<file path="config.mk">
export PLATFORM = ihp-sg13g2
export DESIGN_NAME = data_mem_mmio
export DESIGN_NICKNAME = d
export VERILOG_FILES = /design/src/rtl/data_mem_pkg.sv /design/src/rtl/mem_lane_align.sv /design/src/rtl/data_mem_mmio.sv
export SDC_FILE = /design/constraint.sdc
export NUM_CORES = 1
export LEC_CHECK = 0
export BUFFER_PORTS_ARGS = -buffer_cell sg13g2_buf_2
export CORE_MARGIN = 22
export CORE_UTILIZATION = 55
export DETAILED_ROUTE_END_ITERATION = 16
export PLACE_DENSITY = 0.9
export SLEW_MARGIN = 30
export SYNTH_ARGS = -nofsm -noshare
export SYNTH_HDL_FRONTEND = slang
export SYNTH_SLANG_ARGS = --single-unit
</file>
<file path="constraint.sdc">
create_clock -name clock -period 1.93 [get_ports clock]
set_input_delay 0.386 -clock clock [delete_from_list [all_inputs] [get_ports clock]]
set_output_delay 0.386 -clock clock [all_outputs]
set_load 0.1 [all_outputs]
</file>
<file path="src/rtl/data_mem_pkg.sv">
// Shared types and constants for the data memory / MMIO block.
package data_mem_pkg;

  typedef enum logic [1:0] {
    SZ_BYTE = 2'd0,
    SZ_HALF = 2'd1,
    SZ_WORD = 2'd2
  } size_e;

  typedef enum logic [1:0] {
    IDLE = 2'd0,
    WAIT = 2'd1,
    RESP = 2'd2
  } state_e;

  localparam int MMIO_STRIDE = 4;

endpackage

</file>
<file path="src/rtl/mem_lane_align.sv">
// Combinational byte-lane steering: store byte enables/replication and
// load extraction with sign or zero extension. Holds no state.
module mem_lane_align
  import data_mem_pkg::*;
#(
  parameter int DATA_W = 32
) (
  input  logic [1:0]        size,
  input  logic [1:0]        lane,
  input  logic              zext,
  input  logic [31:0]       st_data,
  input  logic [31:0]       ld_word,
  output logic [3:0]        st_be,
  output logic [31:0]       st_word,
  output logic [DATA_W-1:0] ld_data,
  output logic              align_err
);

  logic [7:0]  byte_s;
  logic [15:0] half_s;

  // Lane steering, byte enables and load extension for one access
  always_comb begin
    st_be     = 4'b0000;
    st_word   = 32'd0;
    ld_data   = {DATA_W{1'b0}};
    align_err = 1'b0;
    byte_s    = ld_word[{lane, 3'b000} +: 8];
    half_s    = ld_word[{lane[1], 4'b0000} +: 16];
    case (size)
      SZ_BYTE: begin
        st_be   = 4'b0001 << lane;
        st_word = {4{st_data[7:0]}};
        if (zext) begin
          ld_data = DATA_W'(byte_s);
        end else begin
          ld_data = {{(DATA_W-8){byte_s[7]}}, byte_s};
        end
      end
      SZ_HALF: begin
        st_be     = lane[1] ? 4'b1100 : 4'b0011;
        st_word   = {2{st_data[15:0]}};
        align_err = lane[0];
        if (zext) begin
          ld_data = DATA_W'(half_s);
        end else begin
          ld_data = {{(DATA_W-16){half_s[15]}}, half_s};
        end
      end
      SZ_WORD: begin
        st_be     = 4'b1111;
        st_word   = st_data;
        ld_data   = DATA_W'(ld_word);
        align_err = (lane != 2'b00);
      end
      default: begin
        align_err = 1'b1;
      end
    endcase
  end

endmodule

</file>
<file path="src/rtl/data_mem_mmio.sv">
// Byte-addressed data RAM with a small MMIO window of read-only input words
// and registered output words, behind a single-outstanding request/response port.
module data_mem_mmio
  import data_mem_pkg::*;
#(
  parameter int DATA_W  = 32,
  parameter int ADDR_W  = 10,
  parameter int IO_BASE = 64,
  parameter int N_IN    = 2,
  parameter int N_OUT   = 2,
  parameter int LATENCY = 1
) (
  input  logic                    clock,
  input  logic                    reset,
  input  logic                    ReqValid,
  output logic                    ReqReady,
  input  logic                    ReqWrite,
  input  logic [1:0]              ReqSize,
  input  logic                    ReqUnsigned,
  input  logic [ADDR_W-1:0]       ReqAddr,
  input  logic [DATA_W-1:0]       ReqData,
  output logic                    RspValid,
  output logic [DATA_W-1:0]       RspData,
  output logic                    RspError,
  input  logic [N_IN*DATA_W-1:0]  InpWord,
  output logic [N_OUT*DATA_W-1:0] OutWord
);

  localparam int              RAM_WORDS = IO_BASE / MMIO_STRIDE;
  localparam int              WA_W      = ADDR_W - 2;
  localparam logic [WA_W-1:0] IO_WORD   = WA_W'(RAM_WORDS);
  localparam logic [WA_W-1:0] N_IN_W    = WA_W'(N_IN);
  localparam logic [WA_W-1:0] N_MMIO_W  = WA_W'(N_IN + N_OUT);
  localparam logic [1:0]      WAIT_LAST = 2'((LATENCY > 1) ? (LATENCY - 2) : 0);

  state_e            state_r, state_nx_s;
  logic [1:0]        cnt_r, cnt_nx_s;
  logic              ready_r, rsp_valid_r, rsp_err_r;
  logic [DATA_W-1:0] rsp_data_r;
  logic [31:0]       ram_r [RAM_WORDS];
  logic [31:0]       out_r [N_OUT];

  logic [WA_W-1:0]   word_addr_s, mmio_off_s;
  logic              ram_hit_s, inp_hit_s, out_hit_s;
  logic              align_err_s, req_err_s, accept_s, store_ok_s;
  logic [31:0]       rd_word_s, st_word_s, be_mask_s, merged_s;
  logic [3:0]        st_be_s;
  logic [DATA_W-1:0] ld_data_s;

  assign word_addr_s = ReqAddr[ADDR_W-1:2];
  assign mmio_off_s  = word_addr_s - IO_WORD;
  assign ram_hit_s   = (word_addr_s < IO_WORD);
  assign inp_hit_s   = !ram_hit_s && (mmio_off_s < N_IN_W);
  assign out_hit_s   = !ram_hit_s && !inp_hit_s && (mmio_off_s < N_MMIO_W);

  // Select the addressed storage word; also the merge base for partial stores
  always_comb begin
    rd_word_s = 32'd0;
    for (int i = 0; i < RAM_WORDS; i++) begin
      rd_word_s = (ram_hit_s && (word_addr_s == WA_W'(i))) ? ram_r[i] : rd_word_s;
    end
    for (int i = 0; i < N_IN; i++) begin
      rd_word_s = (inp_hit_s && (mmio_off_s == WA_W'(i))) ? InpWord[i*DATA_W +: 32] : rd_word_s;
    end
    for (int j = 0; j < N_OUT; j++) begin
      rd_word_s = (out_hit_s && (mmio_off_s == WA_W'(N_IN + j))) ? out_r[j] : rd_word_s;
    end
  end

  mem_lane_align #(.DATA_W(DATA_W)) u_align (
    .size      (ReqSize),
    .lane      (ReqAddr[1:0]),
    .zext      (ReqUnsigned),
    .st_data   (ReqData[31:0]),
    .ld_word   (rd_word_s),
    .st_be     (st_be_s),
    .st_word   (st_word_s),
    .ld_data   (ld_data_s),
    .align_err (align_err_s)
  );

  assign be_mask_s  = {{8{st_be_s[3]}}, {8{st_be_s[2]}}, {8{st_be_s[1]}}, {8{st_be_s[0]}}};
  assign merged_s   = (rd_word_s & ~be_mask_s) | (st_word_s & be_mask_s);
  assign req_err_s  = align_err_s || !(ram_hit_s || inp_hit_s || out_hit_s) || (ReqWrite && inp_hit_s);
  assign accept_s   = ReqValid && ready_r;
  assign store_ok_s = accept_s && ReqWrite && !req_err_s;

  // Next-state and wait-counter logic
  always_comb begin
    state_nx_s = state_r;
    cnt_nx_s   = cnt_r;
    case (state_r)
      IDLE: begin
        cnt_nx_s = 2'd0;
        if (!accept_s) begin
          state_nx_s = IDLE;
        end else if (LATENCY == 1) begin
          state_nx_s = RESP;
        end else begin
          state_nx_s = WAIT;
        end
      end
      WAIT: begin
        if (cnt_r == WAIT_LAST) begin
          state_nx_s = RESP;
        end else begin
          cnt_nx_s = cnt_r + 2'd1;
        end
      end
      RESP:    state_nx_s = IDLE;
      default: state_nx_s = IDLE;
    endcase
  end

  // FSM state, counter and handshake strobes
  always_ff @(posedge clock or negedge reset) begin
    if (!reset) begin
      state_r     <= IDLE;
      cnt_r       <= 2'd0;
      ready_r     <= 1'b0;
      rsp_valid_r <= 1'b0;
    end else begin
      state_r     <= state_nx_s;
      cnt_r       <= cnt_nx_s;
      ready_r     <= (state_nx_s == IDLE);
      rsp_valid_r <= (state_nx_s == RESP);
    end
  end

  // Response payload is captured at accept and held until the next accept
  always_ff @(posedge clock or negedge reset) begin
    if (!reset) begin
      rsp_data_r <= {DATA_W{1'b0}};
      rsp_err_r  <= 1'b0;
    end else if (accept_s) begin
      rsp_err_r  <= req_err_s;
      rsp_data_r <= (req_err_s || ReqWrite) ? {DATA_W{1'b0}} : ld_data_s;
    end
  end

  // RAM and output-word storage, written on the accept edge of a clean store
  always_ff @(posedge clock or negedge reset) begin
    if (!reset) begin
      for (int i = 0; i < RAM_WORDS; i++) ram_r[i] <= 32'd0;
      for (int j = 0; j < N_OUT; j++) out_r[j] <= 32'd0;
    end else if (store_ok_s) begin
      for (int i = 0; i < RAM_WORDS; i++) begin
        if (ram_hit_s && (word_addr_s == WA_W'(i))) ram_r[i] <= merged_s;
      end
      for (int j = 0; j < N_OUT; j++) begin
        if (out_hit_s && (mmio_off_s == WA_W'(N_IN + j))) out_r[j] <= merged_s;
      end
    end
  end

  assign ReqReady = ready_r;
  assign RspValid = rsp_valid_r;
  assign RspData  = rsp_data_r;
  assign RspError = rsp_err_r;

  for (genvar j = 0; j < N_OUT; j++) begin : g_out
    assign OutWord[j*DATA_W +: DATA_W] = DATA_W'(out_r[j]);
  end

endmodule
</file>
# Word level (Yosys, flattened, before mapping)
# Index checks and enable logic that the tools add are counted.
# totals
reg_bits,615
inputBits,113
output_inout_bits,99
word_cells,155
# classes
add_sub_neg,2
n_lt_le_gt_ge,3
eq_ne,23
n_shift,3
mux,33
n_bitwise,4
n_reduce_logical,63
# op_table
cell,count
$mux 32,23
$pmux 32 s3,2
$and 32x32->32,2
$eq 8x4->1 const B,8
$reduce_and 2->1,19
$eq 8x2->1 const B,4
$eq 8x3->1 const B,4
$not 32->32,1
$or 32x32->32,1
$shiftx 32x6->16,1
$shiftx 32x6->8,1
$logic_and 1x1->1,27
$eq 8x1->1 const B,2
$logic_not 8->1,2
$pmux 4 s3,1
$logic_not 2->1,4
$lt 8x2->1 const B,1
$lt 8x3->1 const B,1
$lt 8x5->1 const B,1
$pmux 2 s2,2
$sub 8x5->8 const B,1
$mux 2,3
$logic_or 1x1->1,5
$eq 2x1->1 const B,2
other kinds (8),13

# Depth between registers and ports, before layout
# Gate-level depths: netlist (run 1).
# logic_depth
ltp_word,26
ltp_mapped,15
depth_no_buf,7

# By module
# Synthesis (run 1) repeated with hierarchy kept, for this count alone.
# hier_totals
hier_cells,3329
area_unflattened_um2,58521.5
# modules_own_cells
mod,instances,cells_per_inst,area_per_inst_um2,seq_area_each_um2
data_mem_mmio,1,3142,56644.5,30079.1
mem_lane_align,1,187,1877.0,0.0

# Worst setup path after synthesis (run 1)
# OpenSTA, ideal clock, no wires.
# synth_timing
kind,input to register
startpoint,input ReqAddr[2]
endpoint,register ram_r[115] (netlist bit)
setup_ns,0.122
t_arrival_ns,1.732
required_ns,1.808
setup_slack_ns,0.076
stages,12
n_path_buf,6
cell_sequence,buf_16 -> buf_16 -> buf_16 -> buf_4 -> mux4_1 -> a22oi_1 -> nand4_1 -> a21o_2 -> a221oi_1 -> buf_4 -> buf_4 -> o21ai_1
# synth_via
elab_chain_cells,24
elab_cells_between_ends,80
classes_between,1 x add/sub; 3 x order compare; 18 x eq/ne; 20 x mux; 2 x bitwise; 36 x reduce/logical
# synth_lines
item,line,text
from (decl),data_mem_mmio.sv:20,"input logic [ADDR_W-1:0] ReqAddr,"
$lt 8x5->1 or $logic_not 8->1 (tied branches),"data_mem_mmio.sv:52, data_mem_mmio.sv:60",
$logic_and 1x1->1,data_mem_mmio.sv:60,rd_word_s = (ram_hit_s && (word_addr_s == WA_W'(i))) ? ram_r[i] : rd_word_s;
$mux 32 (16 in series),data_mem_mmio.sv:60,
$mux 32 (2 in series),data_mem_mmio.sv:63,rd_word_s = (inp_hit_s && (mmio_off_s == WA_W'(i))) ? InpWord[i*DATA_W +: 32] : rd_word_s;
$mux 32 (2 in series),data_mem_mmio.sv:66,rd_word_s = (out_hit_s && (mmio_off_s == WA_W'(N_IN + j))) ? out_r[j] : rd_word_s;
$and 32x32->32,data_mem_mmio.sv:83,assign merged_s = (rd_word_s & ~be_mask_s) | (st_word_s & be_mask_s);
$or 32x32->32,data_mem_mmio.sv:83,
"to (signal, indexed assignment)",data_mem_mmio.sv:148,if (ram_hit_s && (word_addr_s == WA_W'(i))) ram_r[i] <= merged_s;
to (decl),data_mem_mmio.sv:40,logic [31:0] ram_r [RAM_WORDS];
# Several ways; a longest one is shown, not always the timed one.
# A chain may end at the register's enable or synchronous reset.

# Worst setup path after layout (run 1)
# layout_timing
startpoint,input ReqAddr[8]
endpoint,register ram_r[0] (netlist bit)
# Same word-level chain as after synthesis.

==> results of run 1 <==
[power by group through the flow]
stage | registers, W | logic [W] | clock network [W]
after CTS | 0.0173 | 0.00211 | 0.0112
after floorplan | 0.0174 | 0.000945 | 0
after global routing | 0.0172 | 0.00248 | 0.0118
final | 0.0173 | 0.00246 | 0.0116
after global placement | 0.0174 | 0.00195 | 0
after detailed placement | 0.0174 | 0.00200 | 0
[timing repair]
item / 4_1_cts / 5_1_grt
setup endpoints to repair: 347 / 565
setup buffers: 49 / 80
pin swaps: 47 / 119
hold buffers: 0 / 0
resized for setup: 80 / 167
[routing by layer]
metal	GRT usage [%]	part of all wire [%]
Metal2	41.99	36
Metal3	27.76	38
Metal4	6.827	22
Metal5	1.447	3.9
[final timing paths]
kind / endpoint / cells past startpoint
max: ram_r[0] / 15
min: ram_r[188] / 2
max reg2reg: ram_r[267] / 10
min reg2reg: ram_r[188] / 2
max in group asynchronous: ram_r[206] / 4
min in group asynchronous: ram_r[14] / 2
[cells in the mapped netlist]
cell / instances
sg13g2_o21ai_1: 658
sg13g2_nor2b_2: 1
sg13g2_nor2_2: 5
sg13g2_and3_2: 1
sg13g2_nand2b_1: 22
sg13g2_nand3b_1: 26
sg13g2_mux4_1: 31
sg13g2_inv_1: 38
sg13g2_or2_1: 12
sg13g2_nor2_1: 67
sg13g2_nand3_1: 151
sg13g2_or3_1: 10
sg13g2_nand2_1: 639
sg13g2_mux2_1: 69
sg13g2_nor3_2: 21
sg13g2_and4_1: 30
sg13g2_a21oi_1: 73
sg13g2_buf_8: 99
sg13g2_inv_2: 2
sg13g2_buf_16: 15
sg13g2_a21o_1: 43
sg13g2_or4_1: 11
sg13g2_a22oi_1: 138
sg13g2_nand4_1: 87
sg13g2_a21oi_2: 12
sg13g2_buf_2: 77
sg13g2_inv_4: 1
sg13g2_a21o_2: 1
sg13g2_nor4_2: 4
sg13g2_nand2_2: 5
sg13g2_nor4_1: 8
sg13g2_dfrbpq_1: 614
sg13g2_and2_1: 45
sg13g2_nor2b_1: 32
sg13g2_buf_4: 168
sg13g2_buf_1: 30
sg13g2_nor3_1: 17
sg13g2_and3_1: 20
sg13g2_a221oi_1: 49
[cells by family (layout without fill, tap and decap cells)]
| logic type | Yosys count | after routing | share of synthesized area, % |
|---|---|---|---|
| simple gates | 1214 | 1214 | 17.82 |
| buf+inv | 430 | 1503 | 11.14 |
| compound gates | 974 | 974 | 16.16 |
| mux | 100 | 100 | 4.107 |
| flops | 614 | 614 | 50.77 |
[sequential cells by signal (all words and copies together), names as in the netlist]
name / count
ReqReady: 1
RspValid: 1
ram_r: 512
cnt_r: 2
state_r: 1
OutWord: 64
RspError: 1
RspData: 32
[metrics by stage]
stage	instances	hold WS (ns)	util, %	TNS (ns)
finish	4405	0.2838	69.48	-40.55
global route	4405	0.2220	69.48	-18.22
CTS	4333	0.2318	67.74	-0.001285
detailed placement	4188	0.2751	62.76	-216.70
global placement	4183	0.2686	62.72	-183.61
floorplan	3332	0.2604	-	0
[worst max-delay path, delay by kind of cell]
kind	cells	cell delay, ns
buf+inv	8	0.98
compound gates	1	0.16
simple gates	6	0.82
[area by class of cell]
class / instances / area (um^2)
timing repair buffer: 1364 / 16510
clock buffer: 97 / 4400
fill: 3933 / 32530
inverter: 41 / 241.3
sequential: 614 / 30080
clock inverter: 1 / 7.258
multi-input combinational: 2288 / 22810
[cells in the final DEF, fill, tap and decap left out, types with 38 or more instances in the layout]
cell	count
sg13g2_a21oi_1	69
sg13g2_a22oi_1	138
sg13g2_and2_1	38
sg13g2_dfrbpq_1	614
sg13g2_o21ai_1	658
sg13g2_mux2_1	69
sg13g2_buf_8	221
sg13g2_nand2_1	631
sg13g2_nand3_1	151
sg13g2_a21o_1	43
sg13g2_buf_2	399
sg13g2_nor2_1	62
sg13g2_a221oi_1	49
sg13g2_buf_16	122
sg13g2_buf_1	536
sg13g2_buf_4	183
sg13g2_nand4_1	87
==> impl_summary.log, run 1 <==
INFO  metric timing.critical_path.slowest_stage_cell = sg13g2_nor4_2
INFO  metric initial_core_util = 55.60%
INFO  metric syn-cell-area = 59250 um^2
INFO  metric synthCells = 3332
INFO  metric power_switching_share = 18.32%
INFO  metric min_period = 2.181 ns
INFO  metric worst-path-max-fanout = 4
INFO  metric layout_worst_path_cycle_share = 113.0%
INFO  metric r2r_start = ReqReady
INFO  metric critical_path.startpoint_type = input port
INFO  metric metal4_wirelength = 50.15 mm
INFO  metric synth_sequential_area_ratio = 50.77%
INFO  metric max_slew_margin = 83.73%
INFO  metric netlist.top_cell.by_area = sg13g2_dfrbpq_1
INFO  metric drv_fanout = 1
INFO  metric netSwitchingPower = 0.005733 W
INFO  metric yosys.area.top_type_share = 50.77%
INFO  metric routability_congestion_estimate_from_global_placement = 0.6331
INFO  metric pin_count = 212
INFO  metric max-cap-violations = 0
INFO  metric timing_worst_setup_path_type = input port to flip-flop
INFO  metric clk-insertion-delay-late = 0.34 ns
INFO  metric initial_antenna_violation_count = 0
INFO  metric tapcell.inserted = 0
INFO  metric setup_slack_reg_to_reg = -0.01 ns
INFO  metric fin_area = 74050 um^2
INFO  metric power.density = 422.7 nW/um^2
INFO  metric min-delay-path-class = flip-flop to flip-flop
INFO  metric route.detailed.vias_per_inst = 8.593
INFO  metric status = finished, violations left
INFO  metric critPathRequiredTime = 2.11 ns
INFO  metric drc_errors = 0
INFO  metric post_route_cells_drive_above_1_share = 23.43%
INFO  metric ant_nets = 0
INFO  metric wire_per_inst = 51.65 um
INFO  metric crit_path_max_incr_delay = 0.21 ns
INFO  metric clock_tree.htree_level_count = 4
INFO  metric internal_power = 0.02556 W
INFO  metric place_worst_setup_slack = -0.7501 ns
INFO  metric die_y = 372.2 um
INFO  metric hpwlAfterDp = 143.1 mm
INFO  metric critPathArrivalTime = 2.36 ns
INFO  metric grt_max_degree = 17
INFO  metric floorplan.core_area = 106600 um^2
INFO  metric routed-via-count = 37850
INFO  metric setup_viol = 529
INFO  metric avgSynthCellArea = 17.78 um^2
INFO  metric cp-end-kind = flip-flop
INFO  metric design.final.nets = 4516
INFO  metric grt_pass1_wl = 291.9 mm
INFO  metric drv_slew = 0
INFO  metric routed-wl-metal3 = 86.69 mm
INFO  metric fin_worst_skew = 0.01562 ns
INFO  metric sequentialPowerShare = 55.1%
INFO  metric static-leakage-power = 2842 nW
INFO  metric globalRoute.totalOverflow = 0
INFO  metric synthToLayoutAreaGrowth = 24.96%
INFO  metric die_width = 372.2 um
INFO  metric hold_violations = 0
INFO  metric via_count_of_the_first_global_routing_pass = 33300
INFO  metric drt_first_pass_iters = 8
INFO  metric clock_power_share = 37.0%
INFO  metric path_common_cell = sg13g2_buf_2
INFO  metric initialDrtViolationCount = 6134
INFO  metric max_freq = 458.5 MHz
INFO  metric clock_path_buffers = 3
INFO  metric ys_top_cells_by_area = sg13g2_dfrbpq_1 51%, sg13g2_o21ai_1 10%, sg13g2_nand2_1 7.8%
INFO  metric numClockSinks = 614
INFO  metric ys_ff_latch = 614
INFO  metric violations = max-fanout violations, negative setup slack
INFO  metric finalPower = 0.03130 W
INFO  metric synth.lib_cells_used.distinct = 39
INFO  metric grt_setup_unrepaired = true
INFO  metric max_slew.worst_pin.slew = 0.4080 ns
INFO  metric ctsRootBufferMaster = sg13g2_buf_16
INFO  metric detail_route.wirelength.metal2 = 81.74 mm
INFO  metric route.final.wire_length = 227.5 mm
INFO  metric synth_nets = 3445
INFO  metric irDropWorstVdd = 13.24 mV
INFO  metric timing.hold.worst.start = ram_r[188]
INFO  metric antenna_cells = 0
INFO  metric critical_path_start = ReqAddr[8]
INFO  metric placed_cell_area = 66880 um^2
INFO  metric floorplan.die_area = 138600 um^2
INFO  metric port-buffer-count = 211
INFO  metric path_cells = buf_4 -> buf_8 -> or3_1 -> buf_2 -> nor4_2 -> buf_2 -> buf_8 -> buf_1 -> nand2_1 -> nand4_1 -> buf_2 -> nor3_2 -> or2_2 -> buf_2 -> o21ai_1
INFO  metric yosys_warnings = 1
INFO  metric grt.total_usage = 19.00%
INFO  metric tritoncts_clock_tree = done
INFO  metric path_clk_slew = 0.03 ns
INFO  metric tritoncts.num_buffers = 94
INFO  metric combPwrFrac = 7.9%
INFO  metric final_critical_path_setup_slack = -0.2511 ns
INFO  metric std_cell_rows = 86
No activity file was read; power rests on OpenSTA's default activity.
==> inputs of run 2 (changes only) <==
- CTS_BUF_LIST: default -> sg13g2_buf_16
- PLACE_DENSITY: 0.9 -> 0.78
- TNS_END_PERCENT: default -> 1
==> run 2 against run 1 <==
The flow still finishes with violations (max-fanout violations, negative setup slack). Sequential power barely moved. Setup slack improved by 0.14 ns. First-iteration DRC count decreased by 53%. Fmax up 6.9%. Die area stayed put. Highest routed layer unchanged.
==> impl_summary.log, run 2 (synthesis results as in run 1) <==
INFO  metric ant_nets = 0 (unchanged)
INFO  metric antenna_cells = 0 (unchanged)
INFO  metric max_freq = 490.1 MHz (+6.9%)
INFO  metric post_cts_hold_buffer_count = 0 (unchanged)
INFO  metric die_y = 372.2 um (unchanged)
INFO  metric min-delay-path-class = flip-flop to flip-flop
INFO  metric floorplan.core_area = 106600 um^2 (unchanged)
INFO  metric clock_path_buffers = 3 (unchanged)
INFO  metric numPlacedInstances = 4224 (+0.86%)
INFO  metric largest_reg_flops = 512 (unchanged)
INFO  metric route.final.wire_length = 174.5 mm (-23%)
INFO  metric grt_setup_unrepaired = true
INFO  metric numClockSinks = 614 (unchanged)
INFO  metric drc_errors = 0 (unchanged)
INFO  metric drt_first_pass_iters = 5 (-3)
INFO  metric std_cell_rows = 86 (unchanged)
INFO  metric globalRoute.totalOverflow = 0 (unchanged)
INFO  metric power.density = 419.6 nW/um^2 (-0.74%)
INFO  metric r2r_start = OutWord[2]
INFO  metric ctsRootBufferMaster = sg13g2_buf_16
INFO  metric top_register = ram_r
INFO  metric worst-path-max-fanout = 8 (+4)
INFO  metric layout_commonest_cell = sg13g2_o21ai_1
INFO  metric place_worst_setup_slack = -1.078 ns (-0.3282 ns)
INFO  metric min_period = 2.041 ns (-0.1405 ns)
INFO  metric post_route_cells_drive_above_1_share = 22.83% (-0.60 points)
INFO  metric max_slew.worst_pin.slew = 0.3588 ns (-0.04924 ns)
INFO  metric routability_congestion_estimate_from_global_placement = 0.6187 (-2.3%)
INFO  metric final.fill_count = 4594 (+17%)
INFO  metric whs_endpoint = ram_r[475]
INFO  metric clock_tree.htree_level_count = 4 (unchanged)
INFO  metric wire_per_inst = 40.23 um (-22%)
INFO  metric final_critical_path_setup_slack = -0.1106 ns (+0.1405 ns)
INFO  metric drv_fanout = 1 (unchanged)
INFO  metric critical_path.startpoint_type = input port
INFO  metric timing.hold.worst.start = ram_r[475]
INFO  metric floorplan.die_area = 138600 um^2 (unchanged)
INFO  metric layout_common_cells = 658 x sg13g2_o21ai_1, 637 x sg13g2_nand2_1, 614 x sg13g2_dfrbpq_1, 480 x sg13g2_buf_1, 391 x sg13g2_buf_2
INFO  metric r2r-end = ram_r[130]
INFO  metric min_delay_path_depth = 2 (unchanged)
INFO  metric tapcell.inserted = 0 (unchanged)
INFO  metric clk-insertion-delay-late = 0.35 ns (about the same)
INFO  metric fin_worst_skew = 0.01383 ns (-0.001791 ns)
INFO  metric setup_slack_reg_to_reg = 0.18 ns (+0.19 ns)
INFO  metric grt_pass1_wl = 247.0 mm (-15%)
INFO  metric r2r_cells = 9 (-1)
INFO  metric layout_worst_path_cycle_share = 105.7% (-7.3 points)
INFO  metric die_width = 372.2 um (unchanged)
INFO  metric critPathRequiredTime = 2.15 ns (+0.04 ns)
INFO  metric tritoncts.num_buffers = 94 (unchanged)
INFO  metric drv_slew = 0 (unchanged)
INFO  metric initialDrtViolationCount = 2863 (-53%)
INFO  metric critical_path_start = ReqAddr[3]
INFO  metric cp-end-kind = flip-flop
INFO  metric routed-via-count = 31680 (-16%)
INFO  metric initial_antenna_violation_count = 0 (unchanged)
INFO  metric initial_core_util = 55.60% (unchanged)
INFO  metric static-leakage-power = 2760 nW (-2.9%)
INFO  metric critPathArrivalTime = 2.26 ns (-0.10 ns)
INFO  metric finalNonFillerCells = 4337 (-1.5%)
INFO  metric max-cap-violations = 0 (unchanged)
INFO  metric max_slew_margin = 85.69% (+2.0 points)
INFO  metric hold_violations = 0 (unchanged)
INFO  metric irDropWorstVdd = 11.57 mV (-13%)
INFO  metric tritoncts_clock_tree = done
INFO  metric port-buffer-count = 211 (unchanged)
INFO  metric route.detailed.vias_per_inst = 7.305 (-15%)
INFO  metric synthToLayoutAreaGrowth = 23.42%
INFO  metric pin_count = 212 (unchanged)
INFO  metric grt_max_degree = 17 (unchanged)
INFO  metric status = finished, violations left
INFO  metric via_count_of_the_first_global_routing_pass = 30310 (-9.0%)
INFO  metric violations = max-fanout violations, negative setup slack
INFO  metric hpwlAfterDp = 137.8 mm (-3.7%)
INFO  metric setup_viol = 51 (-90%)
INFO  metric design.final.nets = 4448 (-1.5%)
INFO  metric grt.total_usage = 15.95% (-3.1 points)
INFO  metric path_clk_slew = 0.03 ns (about the same)
INFO  metric timing_worst_setup_path_type = input port to flip-flop
==> run 2: changes by cell type in the layout (fill, tap and decap cells not counted), moves of 8 or more <==
cell / change
sg13g2_buf_4: +30
sg13g2_buf_2: -8
sg13g2_buf_8: -38
sg13g2_buf_1: -56
==> run 2: power by group <==
| part | internal, W | switching, W | total [W] |
|---|---|---|---|
| logic | 0.000959 | 0.00127 | 0.00223 |
| clock network | 0.00730 | 0.00389 | 0.0112 |
| registers | 0.0172 | 0.00000836 | 0.0173 |
==> run 2: per-layer routing <==
metal   GRT usage (%)  vias to the layer above  wire length [um]
Metal4          1.886                      137             17650
Metal5         0.4256                        -              1992
Metal3          27.52                     2288             82430
Metal2          34.74                    14960             72400
Metal1              -                    14300                 -
==> run 2: worst max path at each step <==
stage,end,slack (ns),depth (start not counted)
global route,ram_r[350],-0.08,12
detailed placement,ram_r[350],-1.08,14
global placement,OutWord[2],-0.57,14
finish,ram_r[130],-0.11,14
CTS,ram_r[66],-0.04,13
floorplan,ram_r[115],0.08,12
==> run 2: final cells by class <==
class	count	area [um^2]	share of cell area, %
inverters	41	232.2	0.3176
clock inverters	1	7.258	0.009924
multi-input cells	2288	22660	30.98
flip-flops and latches	614	30080	41.13
repair buffers	1296	15750	21.54
clock buffers	97	4400	6.016
==> run 2: per-stage QoR <==
stage          util (%)  setup TNS (ns)  hold WS (ns)  power (W)  cell area, um^2
2_1_floorplan         -               0        0.2604    0.01838            59250
3_3_place_gp      63.68         -205.05        0.2696    0.01945            67860
3_5_place_dp      63.70         -325.27        0.2739    0.01947            67890
4_1_cts           68.08         -0.8023        0.2388    0.03049            72560
5_1_grt           68.62          -1.169        0.2331    0.03111            73130
6_report          68.62          -2.049        0.2814    0.03069            73130
==> run 2: timing repair <==
item	CTS	global route
setup endpoints to repair	362	446
pin swaps	13	47
gates cloned	0	0
setup buffers	7	9
resized for setup	32	93
==> run 2: critical path, cell delays in order <==
cell             delay, ns
sg13g2_buf_4          0.10
sg13g2_buf_8          0.10
sg13g2_buf_2          0.09
sg13g2_buf_8          0.09
sg13g2_nand3b_1       0.11
sg13g2_nor2_2         0.06
sg13g2_buf_4          0.11
sg13g2_a221oi_1       0.19
sg13g2_a21oi_1        0.11
sg13g2_or4_1          0.28
sg13g2_o21ai_1        0.29
sg13g2_buf_8          0.18
sg13g2_buf_8          0.09
sg13g2_o21ai_1        0.07
==> inputs of run 3 (changes only) <==
- CTS_BUF_LIST: sg13g2_buf_16 -> sg13g2_buf_2 sg13g2_buf_4 sg13g2_buf_8
==> run 3 against run 2 <==
The run still ends with max-fanout violations, negative setup slack unresolved. Setup slack got worse by 0.014 ns. Cell area fell by 3.3%. Sequential cell count did not move. Clock-buffer cell count did not move. Combinational power barely moved. Critical path depth rose by 3. Hold slack got worse by 0.040 ns. Clock skew rose by 0.0017 ns. Clock power fell by 38%.
==> impl_summary.log, run 3 (synthesis results as in run 1) <==
INFO  metric critical_path.startpoint_type = input port
INFO  metric tritoncts_clock_tree = done
INFO  metric ctsRootBufferMaster = sg13g2_buf_8
INFO  metric fin_area = 70690 um^2 (-3.3%)
INFO  metric grt.total_usage = 15.70% (-0.24 points)
INFO  metric r2r_cells = 9 (unchanged)
INFO  metric route.final.wire_length = 171.3 mm (-1.8%)
INFO  metric min-delay-path-class = input port to flip-flop
INFO  metric critPathRequiredTime = 2.20 ns (+0.05 ns)
INFO  metric grt_setup_unrepaired = true
INFO  metric final.fill_count = 4886 (+6.4%)
INFO  metric place_worst_setup_slack = -1.078 ns (unchanged)
INFO  metric antenna_cells = 0 (unchanged)
INFO  metric initial_core_util = 55.60% (unchanged)
INFO  metric setup_viol = 77 (+51%)
INFO  metric whs_endpoint = ReqReady
INFO  metric routability_congestion_estimate_from_global_placement = 0.6187 (unchanged)
INFO  metric die_width = 372.2 um (unchanged)
INFO  metric power.density = 373.3 nW/um^2 (-11%)
INFO  metric tns = -3.244 ns (-1.195 ns)
INFO  metric min_delay_path_depth = 3 (+1)
INFO  metric hold_violations = 0 (unchanged)
INFO  metric largest_reg_flops = 512 (unchanged)
INFO  metric clock_path_buffers = 3 (unchanged)
INFO  metric drv_slew = 0 (unchanged)
INFO  metric globalRoute.totalOverflow = 0 (unchanged)
INFO  metric grt_pass1_wl = 243.3 mm (-1.5%)
INFO  metric clk-insertion-delay-late = 0.39 ns (+0.04 ns)
INFO  metric r2r_start = OutWord[2]
INFO  metric timing.hold.worst.start = ReqValid
INFO  metric irDropWorstVdd = 7.704 mV (-33%)
INFO  metric numPlacedInstances = 4224 (unchanged)
INFO  metric r2r-end = ram_r[66]
INFO  metric post_cts_hold_buffer_count = 0 (unchanged)
INFO  metric final_critical_path_setup_slack = -0.1245 ns (-0.01388 ns)
INFO  metric initial_antenna_violation_count = 0 (unchanged)
INFO  metric pin_count = 212 (unchanged)
INFO  metric min_period = 2.054 ns (+0.01388 ns)
INFO  metric detail_route.wirelength.metal2 = 71.13 mm (-1.7%)
INFO  metric max_freq = 486.7 MHz (-0.68%)
INFO  metric finalNonFillerCells = 4338 (+0.023%)
INFO  metric layout_commonest_cell = sg13g2_o21ai_1
INFO  metric route.top_layer_used = Metal5
INFO  metric layout_common_cells = 658 x sg13g2_o21ai_1, 636 x sg13g2_nand2_1, 614 x sg13g2_dfrbpq_1, 500 x sg13g2_buf_1, 388 x sg13g2_buf_2
INFO  metric top_register = ram_r
INFO  metric drv_fanout = 1 (unchanged)
INFO  metric route.detailed.vias_per_inst = 7.217 (-1.2%)
INFO  metric via_count_of_the_first_global_routing_pass = 29980 (-1.1%)
INFO  metric worst-path-max-fanout = 8 (unchanged)
INFO  metric violations = max-fanout violations, negative setup slack
INFO  metric tritoncts.num_buffers = 94 (unchanged)
INFO  metric static-leakage-power = 2815 nW (+2.0%)
INFO  metric die_y = 372.2 um (unchanged)
INFO  metric drt_first_pass_iters = 5 (unchanged)
INFO  metric setup_slack_reg_to_reg = 0.16 ns (-0.02 ns)
INFO  metric layout_worst_path_cycle_share = 106.4% (+0.72 points)
INFO  metric ant_nets = 0 (unchanged)
INFO  metric routed-wl-metal3 = 82.59 mm (+0.19%)
INFO  metric grt_max_degree = 17 (unchanged)
INFO  metric tapcell.inserted = 0 (unchanged)
INFO  metric wire_per_inst = 39.48 um (-1.9%)
INFO  metric design.final.nets = 4449 (+0.022%)
INFO  metric path_clk_slew = 0.03 ns (about the same)
INFO  metric max_slew.worst_pin.slew = 0.3483 ns (-0.01049 ns)
INFO  metric placed_cell_area = 67890 um^2 (unchanged)
INFO  metric clock_tree.htree_level_count = 4 (unchanged)
INFO  metric floorplan.core_area = 106600 um^2 (unchanged)
INFO  metric synthToLayoutAreaGrowth = 19.30%
INFO  metric fin_worst_skew = 0.01553 ns (+0.001698 ns)
INFO  metric port-buffer-count = 211 (unchanged)
INFO  metric metal4_wirelength = 16.09 mm (-8.9%)
INFO  metric drc_errors = 0 (unchanged)
INFO  metric max_slew_margin = 86.11% (+0.42 points)
INFO  metric initialDrtViolationCount = 2946 (+2.9%)
INFO  metric timing_worst_setup_path_type = input port to flip-flop
INFO  metric status = finished, violations left
INFO  metric post_route_cells_drive_above_1_share = 22.11% (-0.72 points)
INFO  metric std_cell_rows = 86 (unchanged)
INFO  metric max-cap-violations = 0 (unchanged)
INFO  metric finalPower = 0.02639 W (-14%)
INFO  metric critPathArrivalTime = 2.32 ns (+0.06 ns)
INFO  metric routed-via-count = 31310 (-1.2%)
INFO  metric hpwlAfterDp = 137.8 mm (unchanged)
INFO  metric numClockSinks = 614 (unchanged)
INFO  metric cp-end-kind = flip-flop
INFO  metric floorplan.die_area = 138600 um^2 (unchanged)
[run 3: per-stage QoR]
stage	hold WS, ns	utilization (%)
4_1_cts	0.1981	66.09
2_1_floorplan	0.2604	-
5_1_grt	0.1834	66.33
3_5_place_dp	0.2739	63.70
6_report	0.2417	66.33
3_3_place_gp	0.2696	63.68
[run 3: how the worst max path moves through the flow]
| stage | startpoint | to | depth (start not counted) |
|---|---|---|---|
| 6_report | ReqAddr[5] | RspData[5] | 17 |
| 5_1_grt | ReqAddr[5] | ram_r[69] | 18 |
| 4_1_cts | ReqAddr[6] | OutWord[2] | 15 |
| 3_5_place_dp | ReqAddr[2] | ram_r[350] | 14 |
| 3_3_place_gp | ReqAddr[3] | OutWord[2] | 14 |
| 2_1_floorplan | ReqAddr[2] | ram_r[115] | 12 |
[run 3: final cells by class]
cell class                      count  area [um^2]  share of cell area [%]
Clock inverter                      1        7.258                 0.01027
Multi-Input combinational cell   2288        22610                   31.99
Inverter                           41        232.2                  0.3285
Timing Repair Buffer             1297        15470                   21.89
Clock buffer                       97         2288                   3.237
Sequential cell                   614        30080                   42.55
[run 3: power by group]
part,total [W],internal (W),switching (W)
sequential,0.0172,0.0172,0.00000833
clock,0.00698,0.00370,0.00327
combinational,0.00220,0.000934,0.00126
[run 3: critical path, cell delays in order]
cell and delay, ns:
sg13g2_buf_2 0.11, sg13g2_buf_16 0.11, sg13g2_buf_4 0.15, sg13g2_nand3b_1 0.19, sg13g2_buf_1 0.12, sg13g2_buf_1 0.07, sg13g2_buf_1 0.06, sg13g2_buf_1 0.07
sg13g2_buf_1 0.09, sg13g2_or4_1 0.16, sg13g2_o21ai_1 0.05, sg13g2_a221oi_1 0.08, sg13g2_buf_2 0.14, sg13g2_a21oi_1 0.24, sg13g2_buf_8 0.15, sg13g2_o21ai_1 0.08
sg13g2_nand3_1 0.05
[run 3: layer usage]
metal	vias up	global-route usage, %
Metal5	-	0.2116
Metal4	125	1.512
Metal3	2139	27.67
Metal2	14740	34.09
Metal1	14300	-
[run 3: what timing repair did]
action                     4_1_cts  5_1_grt
resized for setup               29       44
setup endpoints to repair      299      217
pin swaps                       11       22
setup buffers                   11        5
hold endpoints to repair         0        0
